Note: the PDK is modified. The flow below ran on IHP SG13G2 with a modified .lib file, in which the cells' delays, pin capacitances and power were randomly rescaled. The results are therefore not those of the original IHP SG13G2. The other PDK files (.lef, .gds, wire RC) are unchanged.

**src/rtl/shifter_pkg.sv**
```systemverilog
// Shared definitions for the sequential shifter.
//   op_e    : 3-bit command encoding carried on the op port
//   state_e : controller states (IDLE waits for a command, SHIFT steps it)
//   is_shift: true for the five ops that move bits one position per cycle
package shifter_pkg;

  typedef enum logic [2:0] {
    OP_NOP  = 3'b000,
    OP_LOAD = 3'b001,
    OP_LSL  = 3'b010,
    OP_LSR  = 3'b011,
    OP_ASR  = 3'b100,
    OP_ROL  = 3'b101,
    OP_ROR  = 3'b110,
    OP_RSV  = 3'b111
  } op_e;

  typedef enum logic {
    ST_IDLE  = 1'b0,
    ST_SHIFT = 1'b1
  } state_e;

  function automatic logic is_shift(input logic [2:0] op);
    return (op == OP_LSL) || (op == OP_LSR) || (op == OP_ASR) ||
           (op == OP_ROL) || (op == OP_ROR);
  endfunction

endpackage

```
**src/rtl/shift_step.sv**
```systemverilog
// Combinational single-position shift/rotate.
//   op : operation (shift ops move one bit; anything else passes d through)
//   d  : input word
//   q  : d moved by one position according to op
module shift_step
  import shifter_pkg::*;
#(
  parameter int WIDTH = 8
) (
  input  logic [2:0]       op,
  input  logic [WIDTH-1:0] d,
  output logic [WIDTH-1:0] q
);

  always_comb begin
    q = d;
    case (op)
      OP_LSL:  q = {d[WIDTH-2:0], 1'b0};
      OP_LSR:  q = {1'b0, d[WIDTH-1:1]};
      OP_ASR:  q = {d[WIDTH-1], d[WIDTH-1:1]};
      OP_ROL:  q = {d[WIDTH-2:0], d[WIDTH-1]};
      OP_ROR:  q = {d[0], d[WIDTH-1:1]};
      default: q = d;
    endcase
  end

endmodule

```
**src/rtl/shifter_seq.sv**
```systemverilog
// Sequential shifter: a k-position shift/rotate takes k cycles, one bit each.
//   clk, reset     : rising-edge clock, synchronous active-high reset
//   start, op      : command valid and opcode, sampled only in IDLE
//   shamt, d_in    : shift amount and load data for the command
//   d_out          : registered data word
//   busy           : high during every SHIFT cycle
//   done           : one-cycle pulse in the cycle after a command completes
//   dbg_state      : current controller state (0 = IDLE, 1 = SHIFT)
// Handshake: a command is taken on any rising edge where start=1 and the
// controller is IDLE (busy=0); start is ignored while busy=1, and a new
// command may be presented in the same cycle that done is high.
module shifter_seq
  import shifter_pkg::*;
#(
  parameter int WIDTH = 8,
  localparam int SHW = $clog2(WIDTH)
) (
  input  logic             clk,
  input  logic             reset,
  input  logic             start,
  input  logic [2:0]       op,
  input  logic [SHW-1:0]   shamt,
  input  logic [WIDTH-1:0] d_in,
  output logic [WIDTH-1:0] d_out,
  output logic             busy,
  output logic             done,
  output logic             dbg_state
);

  state_e           state_q, state_d;
  logic [SHW-1:0]   cnt_q, cnt_d;
  logic [2:0]       op_q, op_d;
  logic [WIDTH-1:0] data_q, data_d;
  logic             done_q, done_d;
  logic [WIDTH-1:0] step_q;

  shift_step #(.WIDTH(WIDTH)) u_step (
    .op (op_q),
    .d  (data_q),
    .q  (step_q)
  );

  always_comb begin
    state_d = state_q;
    cnt_d   = cnt_q;
    op_d    = op_q;
    data_d  = data_q;
    done_d  = 1'b0;
    case (state_q)
      ST_IDLE: begin
        if (start) begin
          if (op == OP_LOAD) begin
            data_d = d_in;
            done_d = 1'b1;
          end else if (is_shift(op) && (shamt != '0)) begin
            op_d    = op;
            cnt_d   = shamt;
            state_d = ST_SHIFT;
          end else begin
            // NOP, reserved, or zero-length shift: complete immediately.
            done_d = 1'b1;
          end
        end
      end
      ST_SHIFT: begin
        data_d = step_q;
        cnt_d  = cnt_q - SHW'(1);
        // Last step: done lines up with the final data word.
        if (cnt_q == SHW'(1)) begin
          state_d = ST_IDLE;
          done_d  = 1'b1;
        end
      end
      default: state_d = ST_IDLE;
    endcase
  end

  always_ff @(posedge clk) begin
    if (reset) begin
      state_q <= ST_IDLE;
      cnt_q   <= '0;
      op_q    <= OP_NOP;
      data_q  <= '0;
      done_q  <= 1'b0;
    end else begin
      state_q <= state_d;
      cnt_q   <= cnt_d;
      op_q    <= op_d;
      data_q  <= data_d;
      done_q  <= done_d;
    end
  end

  assign d_out     = data_q;
  assign busy      = (state_q == ST_SHIFT);
  assign done      = done_q;
  assign dbg_state = state_q;

endmodule

```
**config.mk**
```make
export PLATFORM = ihp-sg13g2
export DESIGN_NAME = shifter_seq
export DESIGN_NICKNAME = d
export VERILOG_FILES = /design/src/rtl/shifter_pkg.sv /design/src/rtl/shift_step.sv /design/src/rtl/shifter_seq.sv
export SDC_FILE = /design/constraint.sdc
export NUM_CORES = 1
export LEC_CHECK = 0
export BUFFER_PORTS_ARGS = -buffer_cell sg13g2_buf_2
export CAP_MARGIN = 30
export CORE_AREA = 24 24 87 90
export CTS_CLUSTER_DIAMETER = 40
export DETAILED_ROUTE_END_ITERATION = 7
export DIE_AREA = 0 0 111 114
export GPL_ROUTABILITY_DRIVEN = 0
export LIB_FILES = /design/modified/sg13g2_stdcell_typ_1p20V_25C.lib
export PLACE_DENSITY = 0.77
export SLEW_MARGIN = 20
export SYNTH_ARGS = -nofsm -noshare
export SYNTH_HDL_FRONTEND = slang
export SYNTH_SLANG_ARGS = --single-unit
```
**constraint.sdc**
```tcl
create_clock -name clk -period 2 [get_ports clk]
set_input_delay 0.1 -clock clk [delete_from_list [all_inputs] [get_ports clk]]
set_output_delay 0.1 -clock clk [all_outputs]
set_load 0.05 [all_outputs]
```
**ihp-sg13g2_excerpts/config.mk**
```make
# Some lines of ihp-sg13g2/config.mk
# A value set with ?= is a default, which the design's own settings replace.
export DONT_USE_CELLS += \
sg13g2_lgcp_1 \
sg13g2_sighold \
sg13g2_slgcp_1 \
sg13g2_dfrbp_2
export IO_PLACER_V ?= Metal2
export IO_PLACER_H ?= Metal3
export MIN_ROUTING_LAYER    ?= Metal2
export MAX_ROUTING_LAYER    ?= Metal5
```
**ihp-sg13g2_excerpts/tech.lef**
```lef
# Some lines of ihp-sg13g2/lef/sg13g2_tech.lef
LAYER Metal2
  TYPE ROUTING ;
  DIRECTION VERTICAL ;
  PITCH 0.48 ;
  WIDTH 0.20 ;
END Metal2
LAYER Metal3
  TYPE ROUTING ;
  DIRECTION HORIZONTAL ;
  PITCH 0.42 ;
  WIDTH 0.20 ;
END Metal3
LAYER Metal4
  TYPE ROUTING ;
  DIRECTION VERTICAL ;
  PITCH 0.48 ;
  WIDTH 0.20 ;
END Metal4
LAYER Metal5
  TYPE ROUTING ;
  DIRECTION HORIZONTAL ;
  PITCH 0.42 ;
  WIDTH 0.20 ;
END Metal5
# Some lines of ihp-sg13g2/lef/sg13g2_stdcell.lef
SITE CoreSite
  CLASS CORE ;
  SIZE 0.48 BY 3.78 ;
END CoreSite
```
**ihp-sg13g2_excerpts/setRC.tcl**
```tcl
# Some lines of ihp-sg13g2/setRC.tcl
# kohm/um and pF/um, for estimates until the routed wires are extracted.
set_layer_rc -layer Metal2 -resistance 2.53519E-03 -capacitance 1.69121E-04
set_layer_rc -layer Metal3 -resistance 1.54329E-03 -capacitance 1.82832E-04
set_layer_rc -layer Metal4 -resistance 6.31424E-04 -capacitance 1.66454E-04
set_layer_rc -layer Metal5 -resistance 6.84051E-04 -capacitance 8.57431E-05
set_wire_rc -signal -resistance 2.07259E-03 -capacitance 1.73072E-04
set_wire_rc -clock -resistance 2.48603E-03 -capacitance 1.44812E-04
```
**ihp-sg13g2_excerpts/modified/cells.lib**
```liberty
/* modified .lib (not the original values) */
/* An excerpt, not the whole library; the values are the modified ones that the flow read. It holds,
   for a selection of cell families, the type with the most total area after synthesis of run 1.
   Some cells of the worst setup path after layout of run 1 are included. Some of that path's arcs
   have their delay table, with only the index points near the path's slews and loads. The other
   tables are samples, cut to their first index points. Other cells, attributes and tables are
   omitted. */
/* /design/modified/sg13g2_stdcell_typ_1p20V_25C.lib (modified) */
library (sg13g2_stdcell_typ_1p20V_25C) {
  delay_model : table_lookup;
  capacitive_load_unit (1,pf);
  leakage_power_unit : "1pW";
  time_unit : "1ns";
  voltage_unit : "1V";
  input_threshold_pct_fall : 50;
  input_threshold_pct_rise : 50;
  nom_voltage : 1.2;
  output_threshold_pct_fall : 50;
  output_threshold_pct_rise : 50;
  slew_lower_threshold_pct_fall : 20;
  slew_lower_threshold_pct_rise : 20;
  slew_upper_threshold_pct_fall : 80;
  slew_upper_threshold_pct_rise : 80;
  power_lut_template (POWER_7x7ds1) {
    variable_1 : input_transition_time;
    variable_2 : total_output_net_capacitance;
  }
  lu_table_template (TIMING_DELAY_7x7ds1) {
    variable_1 : input_net_transition;
    variable_2 : total_output_net_capacitance;
  }
  power_lut_template (passive_POWER_7x1ds1) {
    variable_1 : input_transition_time;
  }
  cell (sg13g2_a21oi_1) {
    area : 9.072;
    cell_leakage_power : 83.5682;
    pin (Y) {
      direction : "output";
      function : "!((A1*A2)+B1)";
      max_capacitance : 0.3;
      timing () {
        related_pin : "A1";
        timing_sense : negative_unate;
        timing_type : combinational;
        cell_rise (TIMING_DELAY_7x7ds1) {
          index_1 ("0.0186, 0.0966, 0.174");
          index_2 ("0.001, 0.0234");
          values ( \
            "0.0445647, 0.169768", \
            "0.0690154, 0.200604", \
            "0.0823998, 0.226529" \
          );
        }
      }
    }
    pin (A1) {
      direction : "input";
      capacitance : 0.00256183;
    }
    pin (A2) {
      direction : "input";
      capacitance : 0.00259207;
    }
    pin (B1) {
      direction : "input";
      capacitance : 0.00244655;
    }
  }
  cell (sg13g2_and3_1) {
    area : 12.7008;
    cell_leakage_power : 149.595;
    pin (X) {
      direction : "output";
      function : "(A*B*C)";
      max_capacitance : 0.3;
      timing () {
        related_pin : "A";
        timing_sense : positive_unate;
        timing_type : combinational;
        cell_rise (TIMING_DELAY_7x7ds1) {
          index_1 ("0.0186, 0.0966, 0.174");
          index_2 ("0.001, 0.0234");
          values ( \
            "0.0854054, 0.157233", \
            "0.115615, 0.187927", \
            "0.137607, 0.211377" \
          );
        }
      }
    }
    pin (A) {
      direction : "input";
      capacitance : 0.00258643;
    }
    pin (B) {
      direction : "input";
      capacitance : 0.0025647;
    }
    pin (C) {
      direction : "input";
      capacitance : 0.00257293;
    }
  }
  cell (sg13g2_buf_1) {
    area : 7.2576;
    pin (X) {
      direction : "output";
      function : "A";
      max_capacitance : 0.3;
      timing () {
        related_pin : "A";
        timing_sense : positive_unate;
        timing_type : combinational;
        cell_rise (TIMING_DELAY_7x7ds1) {
          index_1 ("0.0186, 0.0966");
          index_2 ("0.001, 0.0234, 0.039");
          values ( \
            "0.0670962, 0.155675, 0.214503", \
            "0.112015, 0.201458, 0.260381" \
          );
        }
      }
    }
    pin (A) {
      direction : "input";
      capacitance : 0.00230866;
    }
  }
  cell (sg13g2_buf_8) {
    area : 23.5872;
    cell_leakage_power : 1066.74;
    pin (X) {
      direction : "output";
      function : "A";
      max_capacitance : 2.4;
    }
    pin (A) {
      direction : "input";
      capacitance : 0.0087371;
    }
  }
  cell (sg13g2_dfrbpq_1) {
    area : 48.9888;
    cell_leakage_power : 352.256;
    pin (Q) {
      direction : "output";
      function : "IQ";
      max_capacitance : 0.3;
      timing () {
        related_pin : "CLK";
        timing_sense : non_unate;
        timing_type : rising_edge;
        cell_rise (TIMING_DELAY_7x7ds1) {
          index_1 ("0.0186, 0.0966");
          index_2 ("0.001, 0.0234, 0.039");
          values ( \
            "0.234468, 0.332334, 0.397308", \
            "0.290824, 0.389553, 0.454701" \
          );
        }
      }
    }
    pin (CLK) {
      direction : "input";
      capacitance : 0.00254811;
      internal_power () {
        rise_power (passive_POWER_7x1ds1) {
          index_1 ("0.0186, 0.0966");
          values ( \
            "0.0104945, 0.0101275" \
          );
        }
      }
    }
    pin (D) {
      direction : "input";
      capacitance : 0.00130605;
    }
    pin (RESET_B) {
      direction : "input";
      capacitance : 0.00467973;
    }
    ff (IQ,IQN) {
      clear : "RESET_B'";
      clocked_on : "CLK";
      next_state : "D";
    }
  }
  cell (sg13g2_inv_1) {
    area : 5.4432;
    cell_leakage_power : 76.2339;
    pin (Y) {
      direction : "output";
      function : "!(A)";
      max_capacitance : 0.3;
      timing () {
        related_pin : "A";
        timing_sense : negative_unate;
        timing_type : combinational;
        cell_rise (TIMING_DELAY_7x7ds1) {
          index_1 ("0.0186, 0.0966");
          index_2 ("0.001, 0.0234, 0.039");
          values ( \
            "0.0248833, 0.102725, 0.155046", \
            "0.0481984, 0.154129, 0.208534" \
          );
        }
      }
    }
    pin (A) {
      direction : "input";
      capacitance : 0.00263805;
    }
  }
  cell (sg13g2_mux2_1) {
    area : 18.144;
    cell_leakage_power : 206.925;
    pin (X) {
      direction : "output";
      function : "(!S*A0)+(S*A1)";
      max_capacitance : 0.3;
      timing () {
        related_pin : "A0";
        timing_sense : positive_unate;
        timing_type : combinational;
        cell_rise (TIMING_DELAY_7x7ds1) {
          index_1 ("0.0186, 0.0966");
          index_2 ("0.001, 0.0234");
          values ( \
            "0.0653205, 0.123709", \
            "0.0946831, 0.153347" \
          );
        }
      }
    }
    pin (A0) {
      direction : "input";
      capacitance : 0.00205761;
    }
    pin (A1) {
      direction : "input";
      capacitance : 0.00213461;
    }
    pin (S) {
      direction : "input";
      capacitance : 0.00373723;
    }
  }
  cell (sg13g2_nand3_1) {
    area : 9.072;
    cell_leakage_power : 68.876;
    pin (Y) {
      direction : "output";
      function : "!(A*B*C)";
      max_capacitance : 0.3;
      timing () {
        related_pin : "C";
        timing_sense : negative_unate;
        timing_type : combinational;
        cell_fall (TIMING_DELAY_7x7ds1) {
          index_1 ("0.0186, 0.0966");
          index_2 ("0.001, 0.0234, 0.039, 0.0648");
          values ( \
            "0.0777255, 0.261818, 0.388202, 0.597399", \
            "0.112734, 0.304318, 0.43138, 0.640735" \
          );
        }
      }
      internal_power () {
        related_pin : "C";
        rise_power (POWER_7x7ds1) {
          index_1 ("0.0186, 0.0966");
          index_2 ("0.001, 0.0234");
          values ( \
            "0.0021421, 0.00215296", \
            "0.00194873, 0.00205578" \
          );
        }
      }
    }
    pin (A) {
      direction : "input";
      capacitance : 0.00285097;
    }
    pin (B) {
      direction : "input";
      capacitance : 0.0029794;
    }
    pin (C) {
      direction : "input";
      capacitance : 0.00294938;
    }
  }
  cell (sg13g2_nand4_1) {
    area : 10.8864;
    pin (Y) {
      direction : "output";
      function : "!(A*B*C*D)";
      max_capacitance : 0.3;
      timing () {
        related_pin : "C";
        timing_sense : negative_unate;
        timing_type : combinational;
        cell_rise (TIMING_DELAY_7x7ds1) {
          index_1 ("0.3294, 0.6408, 1.263");
          index_2 ("0.001, 0.0234");
          values ( \
            "0.145531, 0.318443", \
            "0.187593, 0.431561", \
            "0.234129, 0.578095" \
          );
        }
      }
    }
    pin (A) {
      direction : "input";
      capacitance : 0.00284232;
    }
    pin (B) {
      direction : "input";
      capacitance : 0.00298024;
    }
    pin (C) {
      direction : "input";
      capacitance : 0.00299878;
    }
    pin (D) {
      direction : "input";
      capacitance : 0.00296935;
    }
  }
  cell (sg13g2_nor2b_1) {
    area : 9.072;
    cell_leakage_power : 184.966;
    pin (Y) {
      direction : "output";
      function : "!(A+!B_N)";
      max_capacitance : 0.3;
      timing () {
        related_pin : "A";
        timing_sense : negative_unate;
        timing_type : combinational;
        cell_rise (TIMING_DELAY_7x7ds1) {
          index_1 ("0.0186, 0.0966, 0.174");
          index_2 ("0.001, 0.0234, 0.039");
          values ( \
            "0.0476847, 0.226919, 0.348646", \
            "0.078643, 0.274536, 0.396418", \
            "0.095332, 0.319683, 0.443487" \
          );
        }
      }
    }
    pin (A) {
      direction : "input";
      capacitance : 0.00321583;
    }
    pin (B_N) {
      direction : "input";
      capacitance : 0.00249252;
    }
  }
  cell (sg13g2_o21ai_1) {
    area : 9.072;
    cell_leakage_power : 195.026;
    pin (Y) {
      direction : "output";
      function : "!((A1+A2)*B1)";
      max_capacitance : 0.3;
      timing () {
        related_pin : "A1";
        timing_sense : negative_unate;
        timing_type : combinational;
        cell_rise (TIMING_DELAY_7x7ds1) {
          index_1 ("0.0186, 0.0966");
          index_2 ("0.001, 0.0234");
          values ( \
            "0.0848887, 0.284006", \
            "0.121092, 0.325161" \
          );
        }
      }
      internal_power () {
        related_pin : "B1";
        rise_power (POWER_7x7ds1) {
          index_1 ("0.0186, 0.0966");
          index_2 ("0.001, 0.0234");
          values ( \
            "0.00110473, 0.00143974", \
            "0.00100468, 0.00128577" \
          );
        }
      }
    }
    pin (A1) {
      direction : "input";
      capacitance : 0.00246123;
    }
    pin (A2) {
      direction : "input";
      capacitance : 0.00243864;
    }
    pin (B1) {
      direction : "input";
      capacitance : 0.00234303;
    }
  }
  cell (sg13g2_or2_2) {
    area : 10.8864;
    pin (X) {
      direction : "output";
      function : "(A+B)";
      max_capacitance : 0.6;
      timing () {
        related_pin : "A";
        timing_sense : positive_unate;
        timing_type : combinational;
        cell_rise (TIMING_DELAY_7x7ds1) {
          index_1 ("0.174, 0.3294, 0.6408");
          index_2 ("0.001, 0.0468, 0.078");
          values ( \
            "0.137867, 0.213133, 0.257134", \
            "0.179705, 0.259107, 0.302928", \
            "0.239163, 0.327329, 0.37087" \
          );
        }
      }
    }
    pin (A) {
      direction : "input";
      capacitance : 0.00189119;
    }
    pin (B) {
      direction : "input";
      capacitance : 0.0017584;
    }
  }
  cell (sg13g2_or3_1) {
    area : 12.7008;
    cell_leakage_power : 187.761;
    pin (X) {
      direction : "output";
      function : "(A+B+C)";
      max_capacitance : 0.3;
    }
    pin (A) {
      direction : "input";
      capacitance : 0.00199756;
    }
    pin (B) {
      direction : "input";
      capacitance : 0.00194628;
    }
    pin (C) {
      direction : "input";
      capacitance : 0.00185037;
    }
  }
  cell (sg13g2_tiehi) {
    area : 7.2576;
    cell_leakage_power : 77.2279;
    pin (L_HI) {
      direction : "output";
      function : "1";
    }
  }
  cell (sg13g2_xnor2_1) {
    area : 14.5152;
    cell_leakage_power : 239.563;
    pin (Y) {
      direction : "output";
      function : "!(A^B)";
      max_capacitance : 0.3;
      timing () {
        related_pin : "A";
        timing_sense : non_unate;
        timing_type : combinational;
        cell_rise (TIMING_DELAY_7x7ds1) {
          index_1 ("0.0186, 0.0966, 0.174");
          index_2 ("0.001, 0.0234");
          values ( \
            "0.0728908, 0.249796", \
            "0.109797, 0.292901", \
            "0.132723, 0.330132" \
          );
        }
      }
    }
    pin (A) {
      direction : "input";
      capacitance : 0.00489096;
    }
    pin (B) {
      direction : "input";
      capacitance : 0.00442683;
    }
  }
}
```
(results with the modified .lib)
Word level (Yosys, flattened, before mapping)
Index checks and enable logic that the tools add are counted.
{ "op_classes": {"bitwise": 2, "n_mux": 18, "addsub": 1, "reduce_logical": 10, "eq_ne": 19} }
{ "ops": {"columns": ["cell", "n"], "rows": [
  ["8-bit case mux with 5 select lines", 1],
  ["3-bit == test, second input constant", 6],
  ["8-bit 2-to-1 mux", 2],
  ["8-bit case mux with 2 select lines", 1],
  ["3-bit by 2-bit == test with 1-bit output, second input constant", 4],
  ["2-bit != test, second input constant", 5],
  ["3-bit 2-to-1 mux", 3],
  ["1-bit 2-to-1 mux", 8],
  ["4-bit AND reduction", 2],
  ["3-bit by 1-bit == test with 1-bit output, second input constant", 2],
  ["6-bit by 1-bit != test with 1-bit output, second input constant", 1],
  ["3-bit case mux with 2 select lines", 1],
  ["3-bit AND reduction", 2],
  ["5-bit by 1-bit != test with 1-bit output, second input constant", 1],
  ["1-bit logical OR", 4],
  ["1-bit case mux with 2 select lines", 2],
  ["3-bit nonzero test", 1],
  ["3-bit by 1-bit subtractor with 3-bit output, second input constant", 1],
  ["1-bit NOT", 2],
  ["1-bit logical AND", 1]
]} }
{ "totals": {"output_inout_bits": 11, "regBits": 16, "word_cells": 56, "input_bits": 17} }

Longest topological paths before layout
Gate-level depths: netlist of run 1.
{ "depth": {"ltp_word": 10, "mapped_depth": 6, "mapped_depth_nobuf": 4} }

Modules after synthesis
A second synthesis of run 1 with hierarchy kept.
{ "hier_totals": {"cells_unflattened": 169, "area_unflattened_um2": 2402.2} }
{ "by_module_without_submodules": {"columns": ["mod", "n_inst", "seq_area_each_um2", "area_per_inst_um2", "cells_each"], "rows": [
  ["shifter_seq", 1, 783.8, 1622.0, 99],
  ["shift_step", 1, 0.0, 780.2, 70]
]} }

Worst setup path before layout of run 1
Ideal clock, no wire load.
{ "synth_timing": {"path_type": "register to register", "startpoint": "register state_q (netlist: busy)", "endpoint": "register data_q[1] (netlist: d_out[1])", "path_stages_with_launch": 5, "t_required_ns": 1.804, "n_path_buf": 1, "setup_slack_ns": 0.615, "period_less_slack_ns": 1.385, "arrival_time_ns": 1.188, "setup_time_ns": 0.196, "cell_sequence": "dfrbpq_1 > or3_1 > buf_1 > nand4_1 > nand3_1"} }
{ "synth_via": {"elab_chain_cells": 3, "word_cells_on_any_way": 6, "cone_classes": "eq/ne: 3; mux: 1; bitwise: 1; reduce/logical: 1"} }
{ "synth_rtl": {"columns": ["element", "line_no", "source"], "rows": [
  ["start: declaration", "shifter_seq.sv:30", "state_e state_q, state_d;"],
  ["start signal: assignment", "shifter_seq.sv:86", "state_q <= state_d;"],
  ["1-bit NOT (no line)", null, null],
  ["2-bit != test (no line)", null, null],
  ["3-bit AND reduction (no line)", null, null],
  ["end signal: assignment", "shifter_seq.sv:89", "data_q <= data_d;"],
  ["end: declaration", "shifter_seq.sv:33", "logic [WIDTH-1:0] data_q, data_d;"]
]} }
Several ways; a longest one is shown, not always the timed one.
A chain may end at the register's enable or synchronous reset.

Worst setup path after layout of run 1
{ "layout_timing": {"startpoint": "register op_q[2]", "endpoint": "register data_q[1] (netlist: d_out[1])"} }
{ "layout_via": {"elab_chain_cells": 3, "word_cells_on_any_way": 9, "cone_classes": "eq/ne: 6; mux: 2; reduce/logical: 1"} }
{ "layout_rtl": {"columns": ["element", "line_no", "source"], "rows": [
  ["start: declaration", "shifter_seq.sv:32", "logic [2:0] op_q, op_d;"],
  ["start signal: assignment", "shifter_seq.sv:88", "op_q <= op_d;"],
  ["3-bit == test or 3-bit by 2-bit == test with 1-bit output (tied branches)", "shift_step.sv:17", "case (op)"],
  ["8-bit case mux with 5 select lines or 6-bit by 1-bit != test with 1-bit output (tied branches)", null, null],
  ["8-bit case mux with 2 select lines or 3-bit AND reduction (tied branches)", null, null]
]} }
Several ways; a longest one is shown, not always the timed one.

Use of the excerpt's cells after synthesis of run 1
{ "synth_cells_by_type": {"columns": ["lib_cell", "n", "total_area_um2"], "rows": [
  ["dfrbpq_1", 16, 783.8],
  ["nand3_1", 12, 108.9],
  ["o21ai_1", 12, 108.9],
  ["and3_1", 8, 101.6],
  ["nand4_1", 9, 98.0],
  ["mux2_1", 5, 90.7],
  ["a21oi_1", 9, 81.6],
  ["inv_1", 11, 59.9],
  ["buf_8", 2, 47.2],
  ["nor2b_1", 5, 45.4],
  ["buf_1", 6, 43.5],
  ["xnor2_1", 2, 29.0],
  ["or3_1", 2, 25.4],
  ["or2_2", 1, 10.9],
  ["tiehi", 1, 7.3],
  ["other types (13)", 38, 375.6],
  ["all cells", 139, 2017.6]
]} }

Slew, load and delay along the final worst setup path of run 1
Extracted parasitics: loads include the wires, and delays are computed at the effective capacitance, not at the whole load.
{ "layout_launch": {"path_type": "register to register", "launch_clock_arrival_ns": 0.2612} }
{ "layout_path_arcs": {"columns": ["lib_cell", "pins", "edge_in_out", "wire_delay_in_ns", "input_slew_ns", "load_pF", "arc_delay_ns", "t_out_ns"], "rows": [
  ["dfrbpq_1", "CLK->Q", "rise->rise", 0.0000, 0.0669, 0.0075, 0.2979, 0.5591],
  ["buf_1", "A->X", "rise->rise", 0.0000, 0.0609, 0.0372, 0.2322, 0.7914],
  ["or2_2", "A->X", "rise->rise", 0.0008, 0.2120, 0.0104, 0.1636, 0.9558],
  ["nand3_1", "C->Y", "rise->fall", 0.0002, 0.0418, 0.0338, 0.3588, 1.3147],
  ["nand4_1", "C->Y", "fall->rise", 0.0007, 0.4144, 0.0057, 0.1974, 1.5128],
  ["nand3_1", "A->Y", "rise->fall", 0.0001, 0.1534, 0.0069, 0.1685, 1.6813]
]} }
{ "layout_path_end": {"arrival_time_ns": 1.6814, "t_required_ns": 2.0475, "setup_slack_ns": 0.3660} }

(results with the modified .lib)
==> impl_metrics.tcl, run 1 <==
set metrics [dict create \
    areaGrowthSynthToFinish_pct 17.4 \
    grt_pass1_wl_microns 6580 \
    avgSynthCellArea_sq_um 14.5 \
    die_h_microns 114 \
    holdCritPathClass "in -> reg" \
    n_antenna_cell 0 \
    finalClockSkew_ns 0.0134 \
    core_sq_um 3800 \
    synth_top_area_share_pct 38.8 \
    arrival_ns 1.68 \
    p_comb_share_pct 14.3 \
    drive_gt1_share_pct 19.4 \
    swShare_pct 21.3 \
    fillers 216 \
    leakage_nw 122 \
    slowest_delay_ns 0.36 \
    wl_metal2_microns 2360 \
    cts_setup_buffers 0 \
    critical_path_required_ns 2.05 \
    drt_first_pass_iters 4 \
    cts_max_level 2 \
    fmax_ghz 0.612 \
    critical_path.most_common_cell "nand3_1" \
    yosysUniqueCellTypes 28 \
    start_util_pct 53.1 \
    grt_antenna_before_repair 0 \
    drv_cap 0 \
    power.internal_w 0.000510 \
    overflow 0 \
    cts_buffers 5 \
    end_kind "flip-flop" \
    port_buffers 27 \
    vdd.ir_drop.worst_uv 2000 \
    io_pins 28 \
    finish.net_count 205 \
    grt_pass1_vias 1009 \
    cp-start-kind "flip-flop" \
    grt_util_all_layers_pct 4.82 \
    multi_input_area_sq_um 1050 \
    num_rows 16 \
    p_sw_w 0.000138 \
    reg2reg_depth 5 \
    first_iter_violations 106 \
    path_cells "buf_1 > or2_2 > nand3_1 > nand4_1 > nand3_1" \
    r2r_start "op_q[2]" \
    final-setup-viol-count 0 \
    cp_num_buf_inv 1 \
    cts_root_buffer "buf_2" \
    yosys_warnings 1 \
    drt-total-wl_microns 4200 \
    p_clk_share_pct 18.0 \
    seqCellArea_sq_um 784 \
    final_max_slew_viol_count 0 \
    cp_top_family "simple AND/OR/NAND/NOR gates" \
    clk_latency_ns 0.27 \
    path_class "reg -> reg" \
    rsz0062_at_grt "no" \
    synth-main-ff-cell "dfrbpq_1" \
    r2r_slack_ns 0.37 \
    ys_seq_area_share_pct 38.8 \
    grt_max_degree 9 \
    min_delay_path_depth 3 \
    syn_area_sq_um 2020 \
    tns_ns 0 \
    clkSinkCount 16 \
    clockBufferDepth 2 \
    cts_tree "built" \
    cp_slowest_cell "nand3_1" \
    ys_seq_elements 16 \
    remaining_drc_errors 0 \
    max-slew-margin-rel_pct 80.0 \
    hpwl_microns 3360 \
    vias 1120 \
    taps 0 \
    die_w_microns 111 \
    synthCells 139 \
    fin_crit_sh_pct 81.7 \
    drv_fanout 0 \
    hold_buffers 0 \
    dieArea_sq_um 12700 \
    final_hold_viol_count 0 \
    period_needed_ns 1.63 \
    synth_top_area_cell "dfrbpq_1" \
    synthTopCellsByArea "dfrbpq_1, nand3_1, o21ai_1, nand2_1, and3_1" \
    routed-wl-metal3_microns 1630 \
    path_max_fanout 8 \
    seq_power_share_pct 67.7 \
    powerDensity_nw_per_um2 274 \
    hold_end "cnt_q[2]" \
    yosysMostFrequentCell "dfrbpq_1" \
    ant_nets 0 \
    status "complete, no violations" \
    synth_commonest_cells "dfrbpq_1, nand2_1, nand3_1, o21ai_1, inv_1" \
    hp-start "shamt[2]" \
    cts.clk_slew.worst_paths_ns 0.07 \
    drt-vias-per-instance 6.02 \
    fin_cells 186 \
    routedWlPerCell_microns 22.6 \
    post_cts_resized 0 \
    r2r_end "d_out[1]" \
    worst_pin_slew_ns 0.501 \
    dp_cells 181 \
    routed-wl-metal4_microns 206 \
]
[worst reg2reg max path: stages, from the launching register on]
cell	delay [ns]
dfrbpq_1	0.30
buf_1	0.23
or2_2	0.16
nand3_1	0.36
nand4_1	0.20
nand3_1	0.17
[worst max path at each step]
stage	to	cells after the start	slack, ns	from
3_5_place_dp	d_out[1]	5	0.42	op_q[2]
2_1_floorplan	d_out[1]	4	0.62	busy
6_report	d_out[1]	5	0.37	op_q[2]
4_1_cts	d_out[1]	5	0.37	op_q[2]
3_3_place_gp	d_out[4]	6	0.53	op_q[2]
5_1_grt	d_out[1]	5	0.21	op_q[2]
[power by group through the flow]
stage	logic, W	clock network, W	registers (W)
2_1_floorplan	0.0000549	0	0.000456
3_3_place_gp	0.0000886	0	0.000446
3_5_place_dp	0.0000913	0	0.000447
4_1_cts	0.0000919	0.000119	0.000439
5_1_grt	0.000103	0.000133	0.000440
6_report	0.0000927	0.000117	0.000439
[cell usage in the layout, fill, tap and decap left out, types with 6 or more instances in the layout]
master    netlist  routed
a21oi_1         9       9
and3_1          8       8
buf_1           6      10
buf_2           0      32
dfrbpq_1       16      16
inv_1          11      11
nand2_1        14      14
nand3_1        12      12
nand4_1         9       9
nor2_1          6       6
o21ai_1        12      12
tiehi           1      16
[kinds of logic after synthesis]
logic type                Yosys count  synth area share, %
other                               1                0.360
DFF                                16                 38.8
xor gates and xnor gates            2                 1.44
buffers and inverters              21                 8.90
AOI/OAI and AO/OA                  25                 12.2
muxes                               5                 4.50
and+or+nand+nor                    69                 33.7
[metal layers]
layer   vias to the layer above  GRT usage, %  part of all wire, %
Metal5                        -             0                    0
Metal4                        0         0.424                  4.9
Metal3                       44          6.17                   39
Metal2                      501          13.8                   56
Metal1                      575             -                    -
[cell type report]
cell class / instances / area share, %
tie cells: 16 / 4.90
inverters: 11 / 2.53
clock buffers: 5 / 1.91
flip-flops and latches: 16 / 33.1
multi-input cells: 101 / 44.2
repair buffers: 37 / 13.4
[registers in the layout, summed over array words and instances (netlist names)]
| signal | count |
|---|---|
| cnt_q | 3 |
| busy | 1 |
| d_out | 8 |
| op_q | 3 |
| done | 1 |
[through the flow]
step           hold slack [ns]  total power, W  setup WS, ns  util [%]  cell area, sq um
3_5_place_dp             0.373        0.000538         0.417      61.1              2320
6_report                0.0794        0.000648         0.366      62.3              2370
4_1_cts                 0.0828        0.000650         0.370      62.3              2370
3_3_place_gp             0.362        0.000535         0.529      61.1              2320
5_1_grt                 0.0774        0.000675         0.208      62.3              2370
2_1_floorplan            0.244        0.000511         0.615         -              2130
Note: power is estimated with default switching activity, not from simulation.
==> inputs of run 2 (changes only) <==
clock period = 1.6 ns   (was 2 ns; I/O delays follow)
(results with the modified .lib)
==> run 2 against run 1 <==
  * Via count is 5.7% lower
  * Critical endpoint is now d_out[3]
  * Worst setup slack worse by 0.16 ns
  * Core utilization is 0.19 points higher
  * Non-clock buffer count is 1 higher
  * Die area stayed put
  * Register-to-register slack worse by 0.16 ns
  * Highest routed layer is now Metal5
==> impl_metrics.tcl, run 2 (synthesis results as in run 1) <==
set metrics [dict create \
    status "complete, no violations" \
    drt-total-wl_microns 4220 \
    routed-wl-metal4_microns 113 \
    fmax_ghz 0.716 \
    drt_first_pass_iters 4 \
    hold_buffers 0 \
    vdd.ir_drop.worst_uv 5430 \
    first_iter_violations 144 \
    cp-start-kind "flip-flop" \
    period_needed_ns 1.40 \
    vias 1056 \
    max-slew-margin-rel_pct 79.4 \
    rsz0062_at_grt "no" \
    final_max_slew_viol_count 0 \
    areaGrowthSynthToFinish_pct 17.8 \
    grt_max_degree 9 \
    io_pins 28 \
    ant_nets 0 \
    core_sq_um 3800 \
    fillers 217 \
    routed-wl-metal3_microns 1670 \
    dieArea_sq_um 12700 \
    routedWlPerCell_microns 22.6 \
    fin_crit_sh_pct 87.3 \
    clk_latency_ns 0.28 \
    final_cell_mix "buf_2, dfrbpq_1, tiehi" \
    clkSinkCount 16 \
    hpwl_microns 3380 \
    cts.clk_slew.worst_paths_ns 0.08 \
    port_buffers 27 \
    grt_antenna_before_repair 0 \
    layout_commonest_cell "buf_2" \
    taps 0 \
    die_h_microns 114 \
    post_cts_resized 0 \
    fin_cells 187 \
    p_comb_share_pct 14.3 \
    final-setup-viol-count 0 \
    cts_setup_buffers 0 \
    seq_power_share_pct 67.7 \
    path_max_fanout 7 \
    start_util_pct 53.1 \
    final_util_pct 62.5 \
    postLayoutCellArea_sq_um 2380 \
    wl_metal2_microns 2420 \
    finalClockSkew_ns 0.0135 \
    leakage_nw 122 \
    cts_buffers 5 \
    swShare_pct 21.5 \
    final_hold_viol_count 0 \
    powerDensity_nw_per_um2 342 \
    pre_cts_ws_ns 0.253 \
    tns_ns 0 \
    drive_gt1_share_pct 19.3 \
    num_rows 16 \
    drv_fanout 0 \
    path_class "reg -> reg" \
    clockBufferDepth 2 \
    drv_cap 0 \
    finish.net_count 206 \
    arrival_ns 1.47 \
    grt_pass1_vias 1075 \
    cts_tree "built" \
    cts_max_level 2 \
    dpl_cell_area_sq_um 2330 \
    drt-vias-per-instance 5.65 \
    cts_root_buffer "buf_2" \
    end_kind "flip-flop" \
    critical_path_required_ns 1.67 \
    overflow 0 \
    holdCritPathClass "in -> reg" \
    largest_reg_flops 8 \
    fin_ws_ns 0.203 \
    n_antenna_cell 0 \
    grt_util_all_layers_pct 4.86 \
    grt_pass1_wl_microns 6610 \
    p_clk_share_pct 18.0 \
    die_w_microns 111 \
    dp_cells 182 \
    p_sw_w 0.000175 \
    worst_pin_slew_ns 0.517 \
    power.internal_w 0.000638 \
    remaining_drc_errors 0 \
]
-- run 2: cell count changes in the layout (fill, tap and decap cells not counted), sizes merged --
cell / change
buf: +1
-- run 2: area by class of cell --
cell class                 count  area (sq um)  share of cell area, %
sequential                    16           784                   33.0
clock buffer                   5          45.4                   1.91
tie                           16           116                   4.89
multi-input combinational    101          1050                   44.0
timing repair buffer          38           325                   13.7
inverter                      11          59.9                   2.52
-- run 2: power by group through the flow --
stage                      logic, W  registers, W  clock network [W]
after global placement     0.000111      0.000559                  0
final                      0.000116      0.000550           0.000146
after detailed placement   0.000115      0.000560                  0
after CTS                  0.000115      0.000549           0.000152
after global routing       0.000128      0.000550           0.000175
after floorplan           0.0000687      0.000570                  0
-- run 2: stage by stage --
step / power, W / hold slack [ns]
CTS: 0.000817 / 0.0399
finish: 0.000813 / 0.0385
global route: 0.000854 / 0.0205
global placement: 0.000669 / 0.342
floorplan: 0.000639 / 0.224
detailed placement: 0.000675 / 0.344
-- run 2: path summary, 6_finish.rpt --
check | start | end | slack [ns] | cells after the start
setup reg to reg | op_q[2] | d_out[3] | 0.20 | 5
hold reg to reg | d_out[7] | d_out[7] | 0.50 | 2
setup / recovery | op_q[2] | d_out[3] | 0.20 | 5
hold / removal | shamt[2] | cnt_q[2] | 0.04 | 3
-- run 2: routing by layer --
metal | track usage, % | share of wire, % | vias up
Metal1 | - | - | 577
Metal2 | 13.3 | 57 | 453
Metal3 | 7.02 | 40 | 23
Metal4 | 0 | 2.7 | 3
Metal5 | 0 | 0.33 | -
-- run 2: worst max-delay path: stages (launching register included) --
cell	delay (ns)
dfrbpq_1	0.36
nand3b_1	0.27
buf_1	0.23
and3_1	0.11
o21ai_1	0.10
nand3_1	0.12
